**src/rtl/qu_uop_dispatch_if.sv**
```systemverilog
// Dispatch-side bundle: upstream uop handshake, IC/LS head views, occupancy.
// Optional 0-cycle bypass lives in qu_uop_dispatch (QU_DISPATCH_BYPASS_EN).
interface qu_uop_dispatch_if #(
  parameter int IC_DEPTH = 8,
  parameter int LS_DEPTH = 4
);
  logic                        flush;
  logic                        in_valid;
  logic                        in_ready;
  logic [65:0]                 in_uop;

  logic                        ic_valid;
  logic                        ic_ready;
  logic                        ic_is_cont;
  logic [3:0]                  ic_op_sel;
  logic [1:0]                  ic_res_sel;
  logic                        ic_opd34_sel;
  logic [6:0]                  ic_rd;
  logic [6:0]                  ic_rs1;
  logic [6:0]                  ic_rs2;
  logic [3:0]                  ic_vld;
  logic [31:0]                 ic_imm;

  logic                        ls_valid;
  logic                        ls_ready;
  logic                        ls_is_store;
  logic [2:0]                  ls_funct3;
  logic [6:0]                  ls_rd;
  logic [6:0]                  ls_rs1;
  logic [6:0]                  ls_rs2;
  logic [3:0]                  ls_vld;
  logic [31:0]                 ls_imm;

  logic [$clog2(IC_DEPTH):0]   ic_count;
  logic [$clog2(LS_DEPTH):0]   ls_count;

  modport master (
    output flush, in_valid, in_uop, ic_ready, ls_ready,
    input  in_ready,
    input  ic_valid, ic_is_cont, ic_op_sel, ic_res_sel, ic_opd34_sel,
    input  ic_rd, ic_rs1, ic_rs2, ic_vld, ic_imm,
    input  ls_valid, ls_is_store, ls_funct3,
    input  ls_rd, ls_rs1, ls_rs2, ls_vld, ls_imm,
    input  ic_count, ls_count
  );

  modport slave (
    input  flush, in_valid, in_uop, ic_ready, ls_ready,
    output in_ready,
    output ic_valid, ic_is_cont, ic_op_sel, ic_res_sel, ic_opd34_sel,
    output ic_rd, ic_rs1, ic_rs2, ic_vld, ic_imm,
    output ls_valid, ls_is_store, ls_funct3,
    output ls_rd, ls_rs1, ls_rs2, ls_vld, ls_imm,
    output ic_count, ls_count
  );
endinterface

```
**src/rtl/qu_uop_dispatch.sv**
```systemverilog
// Qu uop dispatch: steers uops into in-order IC and LS queues by optype.
// Define QU_DISPATCH_BYPASS_EN for 0-cycle head bypass into empty queues.
module qu_uop_dispatch #(
  parameter int IC_DEPTH = 8,
  parameter int LS_DEPTH = 4
) (
  input logic             clk,
  input logic             rst_n,
  qu_uop_dispatch_if.slave bus
);
  localparam int ICW = $clog2(IC_DEPTH);
  localparam int LSW = $clog2(LS_DEPTH);

  typedef logic [65:0] uop_t;

  uop_t ic_mem [IC_DEPTH];
  uop_t ls_mem [LS_DEPTH];

  logic [ICW-1:0] ic_wp, ic_rp;
  logic [ICW:0]   ic_cnt;
  logic [LSW-1:0] ls_wp, ls_rp;
  logic [LSW:0]   ls_cnt;

  logic to_ls, acc;
  logic ic_full, ic_empty, ls_full, ls_empty;
  logic ic_push, ic_pop, ls_push, ls_pop;
  uop_t ic_head, ls_head;
  logic [3:0] ls_unused_ign;

  assign to_ls    = bus.in_uop[1];
  assign ic_full  = ic_cnt == (ICW+1)'(IC_DEPTH);
  assign ls_full  = ls_cnt == (LSW+1)'(LS_DEPTH);
  assign ic_empty = ic_cnt == '0;
  assign ls_empty = ls_cnt == '0;

  // full means no accept, even if the head pops this cycle
  assign bus.in_ready = !bus.flush &&
                        (to_ls ? !ls_full : !ic_full);
  assign acc = bus.in_valid && bus.in_ready;

`ifdef QU_DISPATCH_BYPASS_EN
  logic ic_byp, ls_byp;

  assign ic_byp = rst_n && ic_empty && bus.in_valid &&
                  !to_ls && !bus.flush;
  assign ls_byp = rst_n && ls_empty && bus.in_valid &&
                  to_ls && !bus.flush;

  assign bus.ic_valid = !ic_empty || ic_byp;
  assign bus.ls_valid = !ls_empty || ls_byp;
  assign ic_head = ic_empty ? bus.in_uop : ic_mem[ic_rp];
  assign ls_head = ls_empty ? bus.in_uop : ls_mem[ls_rp];

  // a bypassed uop taken by its cluster is never written
  assign ic_pop  = !ic_empty && bus.ic_ready;
  assign ls_pop  = !ls_empty && bus.ls_ready;
  assign ic_push = acc && !to_ls && !(ic_empty && bus.ic_ready);
  assign ls_push = acc && to_ls && !(ls_empty && bus.ls_ready);
`else
  assign bus.ic_valid = !ic_empty;
  assign bus.ls_valid = !ls_empty;
  assign ic_head = ic_mem[ic_rp];
  assign ls_head = ls_mem[ls_rp];

  assign ic_pop  = bus.ic_valid && bus.ic_ready;
  assign ls_pop  = bus.ls_valid && bus.ls_ready;
  assign ic_push = acc && !to_ls;
  assign ls_push = acc && to_ls;
`endif

  always_ff @(posedge clk) begin
    if (ic_push) ic_mem[ic_wp] <= bus.in_uop;
    if (ls_push) ls_mem[ls_wp] <= bus.in_uop;
  end

  always_ff @(posedge clk or negedge rst_n) begin
    if (!rst_n) begin
      ic_wp  <= '0;
      ic_rp  <= '0;
      ic_cnt <= '0;
    end else if (bus.flush) begin
      ic_wp  <= '0;
      ic_rp  <= '0;
      ic_cnt <= '0;
    end else begin
      if (ic_push) ic_wp <= ic_wp + 1'b1;
      if (ic_pop)  ic_rp <= ic_rp + 1'b1;
      case ({ic_push, ic_pop})
        2'b10:   ic_cnt <= ic_cnt + 1'b1;
        2'b01:   ic_cnt <= ic_cnt - 1'b1;
        default: ic_cnt <= ic_cnt;
      endcase
    end
  end

  always_ff @(posedge clk or negedge rst_n) begin
    if (!rst_n) begin
      ls_wp  <= '0;
      ls_rp  <= '0;
      ls_cnt <= '0;
    end else if (bus.flush) begin
      ls_wp  <= '0;
      ls_rp  <= '0;
      ls_cnt <= '0;
    end else begin
      if (ls_push) ls_wp <= ls_wp + 1'b1;
      if (ls_pop)  ls_rp <= ls_rp + 1'b1;
      case ({ls_push, ls_pop})
        2'b10:   ls_cnt <= ls_cnt + 1'b1;
        2'b01:   ls_cnt <= ls_cnt - 1'b1;
        default: ls_cnt <= ls_cnt;
      endcase
    end
  end

  assign bus.ic_count = ic_cnt;
  assign bus.ls_count = ls_cnt;

  assign bus.ic_is_cont   = ic_head[1:0] == 2'b01;
  assign bus.ic_op_sel    = ic_head[8:5];
  assign bus.ic_res_sel   = ic_head[4:3];
  assign bus.ic_opd34_sel = ic_head[2];
  assign bus.ic_vld       = ic_head[12:9];
  assign bus.ic_rd        = ic_head[19:13];
  assign bus.ic_rs1       = ic_head[26:20];
  assign bus.ic_rs2       = ic_head[33:27];
  assign bus.ic_imm       = ic_head[65:34];

  assign bus.ls_is_store  = ls_head[1:0] == 2'b11;
  assign ls_unused_ign    = ls_head[8:5];
  assign bus.ls_funct3    = ls_head[4:2];
  assign bus.ls_vld       = ls_head[12:9];
  assign bus.ls_rd        = ls_head[19:13];
  assign bus.ls_rs1       = ls_head[26:20];
  assign bus.ls_rs2       = ls_head[33:27];
  assign bus.ls_imm       = ls_head[65:34];
endmodule
```
**src/flat_wrapper.sv**
```systemverilog
// flat-port wrapper written by rule: the top's interface ports become plain ports
module qu_uop_dispatch_flat 
#(
  parameter int IC_DEPTH = 8,
  parameter int LS_DEPTH = 4
)
  (clk, rst_n, bus_flush, bus_in_valid, bus_in_uop, bus_ic_ready, bus_ls_ready, bus_in_ready, bus_ic_valid, bus_ic_is_cont, bus_ic_op_sel, bus_ic_res_sel, bus_ic_opd34_sel, bus_ic_rd, bus_ic_rs1, bus_ic_rs2, bus_ic_vld, bus_ic_imm, bus_ls_valid, bus_ls_is_store, bus_ls_funct3, bus_ls_rd, bus_ls_rs1, bus_ls_rs2, bus_ls_vld, bus_ls_imm, bus_ic_count, bus_ls_count);
  qu_uop_dispatch_if #(.IC_DEPTH(IC_DEPTH), .LS_DEPTH(LS_DEPTH)) bus_i ();
  input logic clk;
  input logic rst_n;
  input wire logic [$bits(bus_i.flush)-1:0] bus_flush;
  input wire logic [$bits(bus_i.in_valid)-1:0] bus_in_valid;
  input wire logic [$bits(bus_i.in_uop)-1:0] bus_in_uop;
  input wire logic [$bits(bus_i.ic_ready)-1:0] bus_ic_ready;
  input wire logic [$bits(bus_i.ls_ready)-1:0] bus_ls_ready;
  output wire logic [$bits(bus_i.in_ready)-1:0] bus_in_ready;
  output wire logic [$bits(bus_i.ic_valid)-1:0] bus_ic_valid;
  output wire logic [$bits(bus_i.ic_is_cont)-1:0] bus_ic_is_cont;
  output wire logic [$bits(bus_i.ic_op_sel)-1:0] bus_ic_op_sel;
  output wire logic [$bits(bus_i.ic_res_sel)-1:0] bus_ic_res_sel;
  output wire logic [$bits(bus_i.ic_opd34_sel)-1:0] bus_ic_opd34_sel;
  output wire logic [$bits(bus_i.ic_rd)-1:0] bus_ic_rd;
  output wire logic [$bits(bus_i.ic_rs1)-1:0] bus_ic_rs1;
  output wire logic [$bits(bus_i.ic_rs2)-1:0] bus_ic_rs2;
  output wire logic [$bits(bus_i.ic_vld)-1:0] bus_ic_vld;
  output wire logic [$bits(bus_i.ic_imm)-1:0] bus_ic_imm;
  output wire logic [$bits(bus_i.ls_valid)-1:0] bus_ls_valid;
  output wire logic [$bits(bus_i.ls_is_store)-1:0] bus_ls_is_store;
  output wire logic [$bits(bus_i.ls_funct3)-1:0] bus_ls_funct3;
  output wire logic [$bits(bus_i.ls_rd)-1:0] bus_ls_rd;
  output wire logic [$bits(bus_i.ls_rs1)-1:0] bus_ls_rs1;
  output wire logic [$bits(bus_i.ls_rs2)-1:0] bus_ls_rs2;
  output wire logic [$bits(bus_i.ls_vld)-1:0] bus_ls_vld;
  output wire logic [$bits(bus_i.ls_imm)-1:0] bus_ls_imm;
  output wire logic [$bits(bus_i.ic_count)-1:0] bus_ic_count;
  output wire logic [$bits(bus_i.ls_count)-1:0] bus_ls_count;
  assign bus_i.flush = bus_flush;
  assign bus_i.in_valid = bus_in_valid;
  assign bus_i.in_uop = bus_in_uop;
  assign bus_i.ic_ready = bus_ic_ready;
  assign bus_i.ls_ready = bus_ls_ready;
  assign bus_in_ready = bus_i.in_ready;
  assign bus_ic_valid = bus_i.ic_valid;
  assign bus_ic_is_cont = bus_i.ic_is_cont;
  assign bus_ic_op_sel = bus_i.ic_op_sel;
  assign bus_ic_res_sel = bus_i.ic_res_sel;
  assign bus_ic_opd34_sel = bus_i.ic_opd34_sel;
  assign bus_ic_rd = bus_i.ic_rd;
  assign bus_ic_rs1 = bus_i.ic_rs1;
  assign bus_ic_rs2 = bus_i.ic_rs2;
  assign bus_ic_vld = bus_i.ic_vld;
  assign bus_ic_imm = bus_i.ic_imm;
  assign bus_ls_valid = bus_i.ls_valid;
  assign bus_ls_is_store = bus_i.ls_is_store;
  assign bus_ls_funct3 = bus_i.ls_funct3;
  assign bus_ls_rd = bus_i.ls_rd;
  assign bus_ls_rs1 = bus_i.ls_rs1;
  assign bus_ls_rs2 = bus_i.ls_rs2;
  assign bus_ls_vld = bus_i.ls_vld;
  assign bus_ls_imm = bus_i.ls_imm;
  assign bus_ic_count = bus_i.ic_count;
  assign bus_ls_count = bus_i.ls_count;
  qu_uop_dispatch #(.IC_DEPTH(IC_DEPTH), .LS_DEPTH(LS_DEPTH)) u_core (.clk(clk), .rst_n(rst_n), .bus(bus_i));
endmodule
```
**config.mk**
```make
export PLATFORM = ihp-sg13g2
export DESIGN_NAME = qu_uop_dispatch_flat
export DESIGN_NICKNAME = d
export VERILOG_FILES = /design/src/rtl/qu_uop_dispatch_if.sv /design/src/rtl/qu_uop_dispatch.sv /design/src/flat_wrapper.sv
export SDC_FILE = /design/constraint.sdc
export NUM_CORES = 1
export LEC_CHECK = 0
export ABC_CLOCK_PERIOD_IN_PS = 1300
export CORE_MARGIN = 18
export CORE_UTILIZATION = 50
export DETAILED_ROUTE_END_ITERATION = 16
export DONT_BUFFER_PORTS = 1
export GPL_TIMING_DRIVEN = 0
export PLACE_DENSITY = 0.68
export SLEW_MARGIN = 0
export SYNTH_ARGS = -nofsm -noshare
export SYNTH_HDL_FRONTEND = slang
export SYNTH_SLANG_ARGS = --single-unit
```
**constraint.sdc**
```tcl
create_clock -name clk -period 1.3 [get_ports clk]
set_input_delay 0.195 -clock clk [delete_from_list [all_inputs] [get_ports clk]]
set_output_delay 0.195 -clock clk [all_outputs]
set_load 0.005 [all_outputs]
```
# Word level (Yosys, flattened, before mapping)
# Memories as Yosys holds them, arrays and structs flattened.
# Cells that the tools add are included.
# op_classes
addsub	8
n_eq_ne	8
n_reduce_logical	20
mux	17
# ops
cell	count
2-to-1 mux 3 bit	5
adder 3 x 1 -> 3 bit (second input constant)	3
2-to-1 mux 2 bit	4
one-hot mux 4 bit (2 select lines)	1
nonzero test 2 bit	4
== test 2 x 1 -> 1 bit (second input constant)	3
== test 2 bit (second input constant)	3
logical AND 1 bit	6
zero test 1 bit	6
one-hot mux 3 bit (2 select lines)	1
nonzero test 3 bit	2
2-to-1 mux 1 bit	5
adder 2 x 1 -> 2 bit (second input constant)	2
adder 4 x 1 -> 4 bit (second input constant)	1
== test 4 bit (second input constant)	1
zero test 4 bit	1
2-to-1 mux 4 bit	1
subtractor 4 x 1 -> 4 bit (second input constant)	1
== test 3 bit (second input constant)	1
zero test 3 bit	1
subtractor 3 x 1 -> 3 bit (second input constant)	1
# totals
output_inout_bits	136
word_cells	61
memories	2
input_bits	72
ram_bits	792
regBits	17
# mem_list
name	words	width	read_ports	rd_ports_with_merged_regs	wr	line	source
u_core.ic_mem	8	66	1	0	1	qu_uop_dispatch.sv:16	uop_t ic_mem [IC_DEPTH];
u_core.ls_mem	4	66	1	0	1	qu_uop_dispatch.sv:17	uop_t ls_mem [LS_DEPTH];

# Longest topological paths before layout
# Gate-level depths: netlist of run 1.
# depth
ltp_word	9
mapped_depth	10
depth_no_buf	5

# Least setup slack after synthesis of run 1
# Ideal clock, no wire load.
# synth_path
path_type	in2reg
from	in bus_in_valid
to	mem u_core.ic_mem[0][26] (netlist name)
t_arrival_ns	1.213
slack_ns	-0.031
setup_ns	0.118
required_time_ns	1.182
cell_stages	10
n_path_buf	5
cell_sequence	nor2b_2 -> nor2b_2 -> buf_4 -> and2_1 -> buf_8 -> nand4_1 -> buf_8 -> buf_16 -> buf_16 -> mux2_1
# synth_via
elab_chain_len	4
# synth_rtl
item	line	source
start, declared	flat_wrapper.sv:12	input wire logic [$bits(bus_i.in_valid)-1:0] bus_in_valid;
logical AND 1 bit	qu_uop_dispatch.sv:39	assign acc = bus.in_valid && bus.in_ready;
logical AND 1 bit	qu_uop_dispatch.sv:67	assign ic_push = acc && !to_ls;
2-to-1 mux 1 bit	qu_uop_dispatch.sv:72	if (ic_push) ic_mem[ic_wp] <= bus.in_uop;
2-to-1 mux 1 bit (not written as such)	qu_uop_dispatch.sv:72	
end, declared	qu_uop_dispatch.sv:16	
# Every way passes these cells.

# Worst setup path in the final report of run 1
# layout_path
from	reg u_core.ic_cnt[1] (netlist: u_core.bus.ic_count[1])
to	mem u_core.ic_mem[4][54] (netlist name)
# layout_via
elab_chain_len	8
# layout_rtl
item	line	source
start, declared	qu_uop_dispatch.sv:20	logic [ICW:0] ic_cnt;
start signal, assigned	qu_uop_dispatch.sv:89	2'b10: ic_cnt <= ic_cnt + 1'b1;
start signal, assigned	qu_uop_dispatch.sv:90	2'b01: ic_cnt <= ic_cnt - 1'b1;
start signal, assigned	qu_uop_dispatch.sv:91	default: ic_cnt <= ic_cnt;
== test 4 bit	qu_uop_dispatch.sv:31	assign ic_full = ic_cnt == (ICW+1)'(IC_DEPTH);
zero test 1 bit	qu_uop_dispatch.sv:38	(to_ls ? !ls_full : !ic_full);
2-to-1 mux 1 bit	qu_uop_dispatch.sv:38	
logical AND 1 bit	qu_uop_dispatch.sv:37	assign bus.in_ready = !bus.flush &&
logical AND 1 bit	qu_uop_dispatch.sv:39	
logical AND 1 bit	qu_uop_dispatch.sv:67	
2-to-1 mux 1 bit	qu_uop_dispatch.sv:72	
2-to-1 mux 1 bit (not written as such)	qu_uop_dispatch.sv:72	
# Every way passes these cells.

==> results of run 1 <==
-- stage by stage --
stage                util  std cells  power, mW  hold WS [ns]  setup WS (ns)
global route        0.716       3583       64.7     0.0000532         -0.401
detailed placement  0.560       3149       40.6         0.268          -1.35
global placement    0.550       2955       40.3         0.264         -0.682
floorplan               -       2955       39.3         0.255        0.00721
finish              0.716       3583       63.3        0.0633         -0.347
CTS                 0.695       3513       63.1      0.000171         -0.302
-- layout make-up --
type | count | share of cell area
clock inverter | 1 | 0.0000585
clock buffer | 130 | 0.0633
sequential | 793 | 0.417
multi-input combinational | 1148 | 0.254
timing repair buffer | 535 | 0.155
inverter | 7 | 0.000448
buffer | 193 | 0.0491
tie | 776 | 0.0605
-- layout by cell type (no fill, tap or decap), drive strengths merged --
cell type	count
and3	1
or3	1
xnor2	4
inv	8
o21ai	8
tiehi	776
a221oi	3
mux4	189
nand3b	2
nor3	6
nand2	13
a22oi	5
buf	789
nand4	6
dfrbpq	793
and2	7
nor4	3
nand3	9
xor2	5
nor2	18
mux2	831
nor2b	12
nand2b	10
dlygate4sd3	69
and4	1
a21oi	12
or2	2
-- worst register-to-register path, stage by stage, from the launching register on --
cell and delay [ns]:
dfrbpq_2 0.24, buf_8 0.10, nor3_2 0.04, nand2_2 0.06
nand2_2 0.07, buf_2 0.10, nor4_2 0.18, buf_4 0.17
buf_8 0.09, buf_16 0.08, buf_16 0.08, buf_16 0.07
buf_16 0.08, mux2_1 0.17
-- power breakdown --
part	switching [mW]	internal, mW
combinational	2.02	3.00
clock	7.52	14.5
sequential	0.713	35.6
-- sequential cells by signal, indices dropped and copies added, names as in the netlist --
signal	count
u_core.bus.ic_count	4
u_core.bus.ls_count	3
u_core.ic_mem	528
u_core.ic_rp	3
u_core.ic_wp	3
u_core.ls_mem	248
u_core.ls_rp	2
u_core.ls_wp	2
-- what timing repair did --
action                                  CTS  global route
endpoints found under the hold margin   161             4
hold buffers                             66             3
resized for setup                       904           234
endpoints found under the setup margin  906           900
pin swaps                                21            19
setup buffers                           184           117
-- how the worst max path moves through the flow --
stage | startpoint | end | cells past startpoint | slack, ns
after floorplan | bus_in_valid | u_core.ic_mem[7][26] | 10 | 0.007
after global placement | u_core.ic_rp[2] | bus_ic_imm[30] | 5 | -0.68
after detailed placement | u_core.bus.ic_count[0] | u_core.ic_mem[1][23] | 12 | -1.35
after CTS | u_core.ic_rp[2] | bus_ic_imm[26] | 5 | -0.30
after global routing | u_core.bus.ic_count[2] | u_core.ic_mem[4][59] | 13 | -0.40
final | u_core.bus.ic_count[1] | u_core.ic_mem[4][54] | 13 | -0.35
-- per-layer routing --
| metal | GRT usage | up-vias | wire [um] |
|---|---|---|---|
| Metal1 | - | 10900 | - |
| Metal2 | 0.293 | 10600 | 82600 |
| Metal3 | 0.189 | 356 | 65000 |
| Metal4 | 0.00245 | 4 | 3060 |
| Metal5 | 0 | - | 50 |
-- cell families (layout without fill, tap and decap cells) --
| kind of cell | Yosys count | in the layout |
|---|---|---|
| xor gates and xnor gates | 9 | 9 |
| AOI/OAI and AO/OA | 28 | 28 |
| other | 1 | 776 |
| buffers and inverters | 238 | 866 |
| DFF | 793 | 793 |
| and+or+nand+nor | 91 | 91 |
| muxes | 1020 | 1020 |
==> reports/metrics.csv, run 1 <==
stage,metric,value,unit
detailed_routing,DRT antenna net count,0,
cts,clk root buf,buf_16,
cts,clock slew at reported path FFs,0.03,ns
floorplanning,initial core utilization,0.506,
timing,final worst slack,-0.347,ns
detailed_routing,DR vias,21900,
critical_path,RR Endpoint,u_core.ic_mem[4][54],
place,Buffers on Ports,0,
floorplanning,Std-Cell Rows,95,
cts,clk buf depth,3,
cts,cts bufs inserted,117,
power,maximum vdd drop,18.4,mV
cts,clock sink total,793,
timing,Setup TNS Final,-125.50,ns
critical_path,FF-to-FF path depth,13,
timing,Period minus WS final,1.65,ns
logic_synthesis,cell taking the most area after synthesis,dfrbpq_1,
global_routing,largest net degree at the start of global routing,18,
floorplanning,die area,0.159,sq mm
critical_path,critical path's top delay family,buffers and inverters,
power,Pleak,3400,nW
timing,unrepaired setup endpoints after global routing,yes,
cts,CTS H-tree depth,4,
layout,area grow syn2layout,41.3,%
place,HPWL Detailed,104000,um
layout,nets@finish,3643,
critical_path,CP Cell Sequence,buf_8 > nor3_2 > nand2_2 > nand2_2 > buf_2 > nor4_2 > buf_4 > buf_8 > buf_16 > buf_16 > buf_16 > buf_16 > mux2_1,
layout,share of cells above drive strength 1,0.183,
logic_synthesis,unique cell type count in the Yosys netlist,35,
critical_path,CP Launch Type,register,
critical_path,"Buf+Inv Stages, Crit Path",8,
timing,Fin. Hold Viols,0,
logic_synthesis,"Top FF cell, synth",dfrbpq_1,
logic_synthesis,largest family of logic cells by synthesized area,multiplexers,
layout,cell area after layout,0.0931,sq mm
run_status,status,finished with violations,
timing,part of the cycle the worst path needs,1.27,
critical_path,"setup slack, reg-to-reg",-0.35,ns
floorplanning,Core Region,0.130,sq mm
timing,"Slew Viols, Final",0,
floorplanning,number of tapcells,0,
place,Placed Area,0.0729,sq mm
timing,worst slew pin tran,0.259,ns
logic_synthesis,xor/xnor share of the synthesized area,0.00198,
critical_path,CP max stage cell,dfrbpq_2,
hold_path,Hold Crit Start,bus_in_uop[43],
logic_synthesis,"top cells by area, synth","dfrbpq_1, mux2_1, mux4_1, buf_8, buf_16",
detailed_routing,drt drc,0,
power,pwr dens,680,mW/mm^2
cts,worst skew pair latency,0.36,ns
logic_synthesis,Synth top cells by count,"mux2_1, dfrbpq_1, mux4_1, buf_1, buf_8",
logic_synthesis,Synth Instances,2180,
layout,Multi-input gate area,0.0237,sq mm
hold_path,Hold Path Class,in -> reg,
timing,Slew HR,0.897,
detailed_routing,Initial DRC Count,1420,
cts,CTS tree,built,
timing,clock skew,0.0120,ns
timing,count of final setup violators,870,
place,RD Place Congestion,0.492,
layout,Inserted Diodes,0,
hold_path,Hold Path Stages,2,
global_routing,gr usage total,0.118,
logic_synthesis,Yosys top cell area share,0.590,
detailed_routing,drt wl/cell,42.1,um
logic_synthesis,Ys Warns,1,
detailed_routing,TritonRoute pass-1 iters,5,
critical_path,crit path kind,reg -> reg,
logic_synthesis,Compound-Gate Fraction of Synth Area,0.00432,
logic_synthesis,register area share after synthesis,0.590,
timing,Peak Freq,0.607,GHz
critical_path,CP Data Required Time,1.54,ns
critical_path,Crit. End Element,register,
timing,max-fanout violation count,1,
critical_path,cell mode on critical path,buf_16,
floorplanning,die width,399,um
logic_synthesis,Syn Area/Cell,30.2,sq um
global_routing,number of global-route vias before repair,23700,
global_routing,initial antenna violation count,1,
logic_synthesis,Synth Register Bits,793,
logic_synthesis,post-synthesis simple-gate area fraction,0.0127,
detailed_routing,post-DR vias/cell,6.11,
run,max_cap viols,0,
hold_path,hold worst-path end,u_core.ls_mem[2][43],
global_routing,GRT Residual Overflow,0,
logic_synthesis,mux cell area share after synthesis,0.338,
critical_path,max incr delay on CP,0.24,ns
global_routing,first-pass GRT wire length,211000,um
logic_synthesis,Mapped Area,0.0659,sq mm
critical_path,Worst EP arrival,1.88,ns
layout,Register Area,0.0389,sq mm
floorplanning,Die Y,399,um
critical_path,RR Startpoint,u_core.bus.ic_count[1],
critical_path,crit-path max FO,8,
layout,# fillers,4681,
run_status,failing checks,"max-fanout violations, negative setup slack",
detailed_routing,drt total wl,151000,um
floorplanning,I/O pin total,208,
logic_synthesis,top-count cell post-synth,mux2_1,
No activity file was read; power rests on OpenSTA's default activity.
==> inputs of run 2 (changes only) <==
CAP_MARGIN = 20   (was not set)
CORE_UTILIZATION = 55   (was 50)
PLACE_DENSITY = 0.74   (was 0.68)
==> reports/metrics.csv, run 2 (same netlist as run 1, synthesis figures left out) <==
stage,metric,value,unit,change
run_status,status,finished with violations,,
run_status,failing checks,"max-fanout violations, negative setup slack",,
detailed_routing,Initial DRC Count,1216,,-14%
floorplanning,I/O pin total,208,,unchanged
place,RD Place Congestion,0.514,,+4.5%
floorplanning,Std-Cell Rows,91,,-4.2%
cts,CTS tree,built,,
global_routing,largest net degree at the start of global routing,18,,unchanged
critical_path,CP Cell Sequence,buf_8 > nor3_2 > nand2_2 > and2_2 > nand4_1 > buf_8 > buf_16 > buf_16 > buf_16 > buf_16 > buf_16 > mux2_1,,
cts,worst skew pair latency,0.36,ns,about the same
hold_path,Hold Path Class,in -> reg,,
timing,hold_ws,0.0647,ns,+0.00135 ns
place,Buffers on Ports,0,,unchanged
critical_path,max incr delay on CP,0.27,ns,+0.03 ns
detailed_routing,DRT antenna net count,0,,unchanged
detailed_routing,post-DR vias/cell,6.25,,+2.3%
timing,unrepaired setup endpoints after global routing,yes,,
critical_path,Crit. End Element,register,,
cts,cts bufs inserted,117,,unchanged
power,pwr dens,686,mW/mm^2,+0.81%
detailed_routing,DR vias,22300,,+1.9%
cts,clk root buf,buf_16,,
layout,"most common cell after layout, fill and taps aside",mux2_1,,
layout,share of cells above drive strength 1,0.180,,-0.00348
timing,"Slew Viols, Final",0,,unchanged
timing,clock skew,0.0102,ns,-0.00177 ns
layout,area grow syn2layout,40.3,%,
place,HPWL Detailed,104000,um,-0.10%
floorplanning,die width,382,um,-4.2%
layout,nets@finish,3629,,-0.38%
timing,part of the cycle the worst path needs,1.32,,+0.0553
cts,clock slew at reported path FFs,0.03,ns,about the same
power,maximum vdd drop,15.0,mV,-18%
timing,count of final setup violators,857,,-1.5%
layout,Largest register FFs,528,,unchanged
layout,# fillers,3730,,-20%
place,Placed Area,0.0729,sq mm,unchanged
cts,clk buf depth,3,,unchanged
critical_path,CP max stage cell,nand4_1,,
timing,worst slew pin tran,0.301,ns,+0.0423 ns
floorplanning,Die Y,382,um,-4.2%
floorplanning,initial core utilization,0.554,,+0.0479
critical_path,critical path's top delay family,buffers and inverters,,
global_routing,number of global-route vias before repair,24000,,+1.1%
detailed_routing,drt total wl,154000,um,+2.0%
timing,Slew HR,0.880,,-0.0169
cts,CTS H-tree depth,4,,unchanged
timing,max-fanout violation count,1,,unchanged
floorplanning,Core Region,0.119,sq mm,-8.7%
detailed_routing,TritonRoute pass-1 iters,5,,unchanged
critical_path,"Buf+Inv Stages, Crit Path",7,,-1
global_routing,initial antenna violation count,1,,unchanged
power,"Power, Total",63.4,mW,about the same
global_routing,GRT Residual Overflow,0,,unchanged
critical_path,crit-path max FO,8,,unchanged
floorplanning,number of tapcells,0,,unchanged
layout,largest register by flop count,u_core.ic_mem,,
critical_path,crit path kind,reg -> reg,,
layout,cell area after layout,0.0924,sq mm,-0.77%
critical_path,CP Data Required Time,1.53,ns,about the same
timing,Fin. Hold Viols,0,,unchanged
cts,clock sink total,793,,unchanged
floorplanning,die area,0.146,sq mm,-8.3%
timing,Peak Freq,0.582,GHz,-4.2%
critical_path,cell mode on critical path,buf_16,,
global_routing,gr usage total,0.130,,+0.0112
timing,final worst slack,-0.418,ns,-0.0719 ns
layout,most frequent cells in the layout,"mux2_1, dfrbpq_1, tiehi",,
power,Pleak,2740,nW,-19%
critical_path,Worst EP arrival,1.94,ns,+0.06 ns
global_routing,first-pass GRT wire length,213000,um,+1.1%
critical_path,CP Launch Type,register,,
run,max_cap viols,0,,unchanged
timing,Setup TNS Final,-169.45,ns,-43.95 ns
timing,Period minus WS final,1.72,ns,+0.0719 ns
detailed_routing,drt wl/cell,43.1,um,+2.4%
layout,"Core Util, Final",0.777,,+0.0617
detailed_routing,drt drc,0,,unchanged
[run 2: repair_timing]
action,CTS,global route
gates resized for setup,883,172
endpoints found under the hold margin,150,7
hold buffers,63,5
setup buffers,184,112
pin swaps,22,16
endpoints found under the setup margin,909,892
[run 2: cell type report]
| cell class | instances | area [sq um] | share of cell area |
|---|---|---|---|
| Clock buffer | 130 | 5900 | 0.0638 |
| Multi-Input combinational cell | 1148 | 23700 | 0.256 |
| Buffer | 199 | 4740 | 0.0513 |
| Inverter | 7 | 41.7 | 0.000452 |
| Antenna cell | 2 | 10.9 | 0.000118 |
| Tie cell | 776 | 5630 | 0.0610 |
| Timing Repair Buffer | 515 | 13500 | 0.146 |
| Clock inverter | 1 | 5.44 | 0.0000589 |
| Sequential cell | 793 | 38900 | 0.421 |
[run 2: worst paths after layout]
check | start | end | slack (ns) | cells past startpoint
setup / recovery | u_core.bus.ic_count[0] | u_core.ic_mem[6][61] | -0.42 | 12
hold / removal | bus_in_uop[25] | u_core.ic_mem[6][25] | 0.06 | 2
setup reg to reg | u_core.bus.ic_count[0] | u_core.ic_mem[6][61] | -0.42 | 12
hold reg to reg | u_core.ic_mem[7][1] | u_core.ic_mem[7][1] | 0.29 | 1
max in group asynchronous | rst_n | u_core.bus.ls_count[1] | 0.17 | 3
min in group asynchronous | rst_n | u_core.ic_rp[2] | 0.46 | 1
[run 2: power by group]
group	internal [mW]	switching (mW)
clock	14.5	7.51
sequential	35.6	0.741
combinational	2.97	2.06
[run 2: metrics by stage]
stage | setup slack [ns] | instances
after global placement | -0.611 | 2955
after global routing | -0.446 | 3571
after detailed placement | -1.29 | 3149
after floorplan | 0.00721 | 2955
after CTS | -0.273 | 3509
final | -0.418 | 3571
[run 2: layer usage]
metal	vias to the layer above	part of all wire	wire length (um)	GRT usage
Metal1	10900	-	-	-
Metal2	10900	0.55	84600	0.322
Metal3	471	0.42	65100	0.203
Metal4	6	0.026	4010	0.00551
Metal5	-	0.00012	18	0
==> inputs of run 3 (changes only) <==
MAX_ROUTING_LAYER = Metal4   (was not set)
SKIP_CTS_REPAIR_TIMING = 1   (was not set)
==> reports/metrics.csv, run 3 (same netlist as run 1, synthesis figures left out) <==
stage,metric,value,unit,change
critical_path,Crit. End Element,register,,
run_status,failing checks,"max-fanout violations, negative setup slack",,
floorplanning,Core Region,0.119,sq mm,unchanged
run,max_cap viols,0,,unchanged
detailed_routing,drt wl/cell,40.7,um,-5.4%
run_status,status,finished with violations,,
cts,CTS H-tree depth,4,,unchanged
timing,Slew HR,0.759,,-0.120
global_routing,gr usage total,0.162,,+0.0325
timing,Fin. Hold Viols,0,,unchanged
critical_path,crit path kind,reg -> reg,,
hold_path,Hold Path Class,in -> reg,,
power,maximum vdd drop,17.0,mV,+13%
cts,worst skew pair latency,0.36,ns,about the same
timing,final worst slack,-0.275,ns,+0.144 ns
critical_path,crit-path max FO,2,,-6
timing,Peak Freq,0.635,GHz,+9.1%
power,"Power, Total",62.8,mW,-0.89%
place,HPWL Detailed,104000,um,unchanged
place,Place WS,-1.29,ns,unchanged
global_routing,first-pass GRT wire length,194000,um,-8.8%
floorplanning,die width,382,um,unchanged
timing,Period minus WS final,1.57,ns,-0.144 ns
floorplanning,Die Y,382,um,unchanged
global_routing,GRT Residual Overflow,0,,unchanged
layout,"most common cell after layout, fill and taps aside",mux2_1,,
layout,most frequent cells in the layout,"mux2_1, dfrbpq_1, tiehi",,
layout,# fillers,4450,,+19%
critical_path,"setup slack, reg-to-reg",-0.27,ns,+0.14 ns
hold_path,Hold Crit Start,bus_in_uop[25],,
cts,clk buf depth,3,,unchanged
cts,cts bufs inserted,117,,unchanged
detailed_routing,post-DR vias/cell,6.07,,-3.0%
global_routing,number of global-route vias before repair,22600,,-6.0%
power,Pleak,2950,nW,+7.5%
critical_path,FF-to-FF path depth,17,,+5
detailed_routing,TritonRoute pass-1 iters,5,,unchanged
detailed_routing,drt drc,0,,unchanged
critical_path,CP Launch Type,register,,
layout,share of cells above drive strength 1,0.145,,-0.0348
timing,max-fanout violation count,2,,+1
timing,clock skew,0.00771,ns,-0.00252 ns
floorplanning,I/O pin total,208,,unchanged
detailed_routing,DR vias,20800,,-6.8%
place,Buffers on Ports,0,,unchanged
critical_path,CP Data Required Time,1.52,ns,about the same
detailed_routing,drt total wl,140000,um,-9.2%
timing,part of the cycle the worst path needs,1.21,,-0.110
power,pwr dens,740,mW/mm^2,+7.9%
detailed_routing,Initial DRC Count,918,,-25%
floorplanning,Std-Cell Rows,91,,unchanged
floorplanning,initial core utilization,0.554,,unchanged
global_routing,initial antenna violation count,1,,unchanged
global_routing,largest net degree at the start of global routing,18,,unchanged
timing,"Slew Viols, Final",0,,unchanged
cts,clock sink total,793,,unchanged
layout,nets@finish,3486,,-3.9%
hold_path,hold worst-path end,u_core.ic_mem[6][25],,
floorplanning,number of tapcells,0,,unchanged
layout,area grow syn2layout,28.8,%,
timing,unrepaired setup endpoints after global routing,yes,,
cts,clk root buf,buf_16,,
place,RD Place Congestion,0.638,,+24%
critical_path,RR Endpoint,u_core.bus.ls_count[1],,
critical_path,Worst EP arrival,1.79,ns,-0.15 ns
hold_path,Hold Path Stages,2,,unchanged
cts,CTS tree,built,,
timing,worst slew pin tran,0.603,ns,+0.302 ns
layout,largest register by flop count,u_core.ic_mem,,
timing,count of final setup violators,839,,-2.1%
layout,Largest register FFs,528,,unchanged
timing,Setup TNS Final,-130.19,ns,+39.26 ns
critical_path,RR Startpoint,u_core.bus.ls_count[0],,
detailed_routing,DRT antenna net count,0,,unchanged
floorplanning,die area,0.146,sq mm,unchanged
cts,clock slew at reported path FFs,0.03,ns,about the same
## run 3: cell types whose count changed in the layout (fill, tap and decap cells not counted), moves of 2 or more
cell | previous run | this run
buf_4 | 16 | 48
nor2_2 | 4 | 2
a21oi_2 | 3 | 1
buf_16 | 399 | 236
mux2_1 | 792 | 795
a21oi_1 | 9 | 11
buf_2 | 26 | 54
nor2b_2 | 5 | 2
buf_1 | 209 | 203
mux2_2 | 39 | 36
nor2_1 | 14 | 16
buf_8 | 126 | 97
dlygate4sd3_1 | 68 | 63
nor2b_1 | 7 | 10
## run 3: layer usage
metal | global-route usage | share of wire | routed length (um) | up-vias
Metal1 | - | - | - | 10600
Metal3 | 0.189 | 0.44 | 61700 | 293
Metal2 | 0.289 | 0.54 | 75600 | 9889
Metal5 | - | 0 | 0 | -
Metal4 | 0.00129 | 0.016 | 2210 | 0
## run 3: worst max-delay path by stage
stage                      startpoint                     end  cells after the start
2_1_floorplan            bus_in_valid    u_core.ic_mem[7][26]                     10
3_3_place_gp          u_core.ic_rp[2]          bus_ic_imm[30]                      5
3_5_place_dp   u_core.bus.ic_count[1]    u_core.ic_mem[0][50]                     12
4_1_cts        u_core.bus.ic_count[1]    u_core.ic_mem[0][55]                     12
5_1_grt        u_core.bus.ls_count[0]  u_core.bus.ls_count[1]                     17
6_report       u_core.bus.ls_count[0]  u_core.bus.ls_count[1]                     17
## run 3: power by group
group	internal (mW)	switching [mW]
Combinational	2.74	1.92
Sequential	35.6	0.700
Clock	14.5	7.37
Total	52.8	9.99
## run 3: layout make-up
cell class                      count  area, sq um  share of cell area
Tie cell                          776         5630              0.0664
Timing Repair Buffer              346         6350              0.0748
Antenna cell                        2         10.9            0.000128
Clock inverter                      1         5.44           0.0000641
Sequential cell                   793        38900               0.458
Clock buffer                      130         5900              0.0695
Inverter                            7         39.9            0.000470
Multi-Input combinational cell   1148        23600               0.278
Buffer                            225         4430              0.0522
## run 3: worst max-delay path, stage by stage (launching register included)
cell and delay [ns]:
dfrbpq_2 0.22, buf_8 0.09, buf_1 0.07, buf_1 0.06
buf_1 0.06, buf_1 0.06, buf_1 0.07, buf_1 0.07
buf_1 0.07, buf_1 0.07, buf_1 0.06, buf_1 0.06
buf_1 0.07, buf_1 0.06, buf_1 0.07, nor2b_1 0.07
a21oi_1 0.08, a221oi_1 0.12
## run 3: through the flow
| step | util | hold slack, ns | instance area [sq um] | instances |
|---|---|---|---|---|
| 6_report | 0.714 | 0.0656 | 84900 | 3428 |
| 5_1_grt | 0.714 | 0.000828 | 84900 | 3428 |
| 2_1_floorplan | - | 0.255 | 71500 | 2955 |
| 3_5_place_dp | 0.613 | 0.268 | 72900 | 3149 |
| 3_3_place_gp | 0.602 | 0.264 | 71500 | 2955 |
| 4_1_cts | 0.663 | -0.108 | 78800 | 3280 |
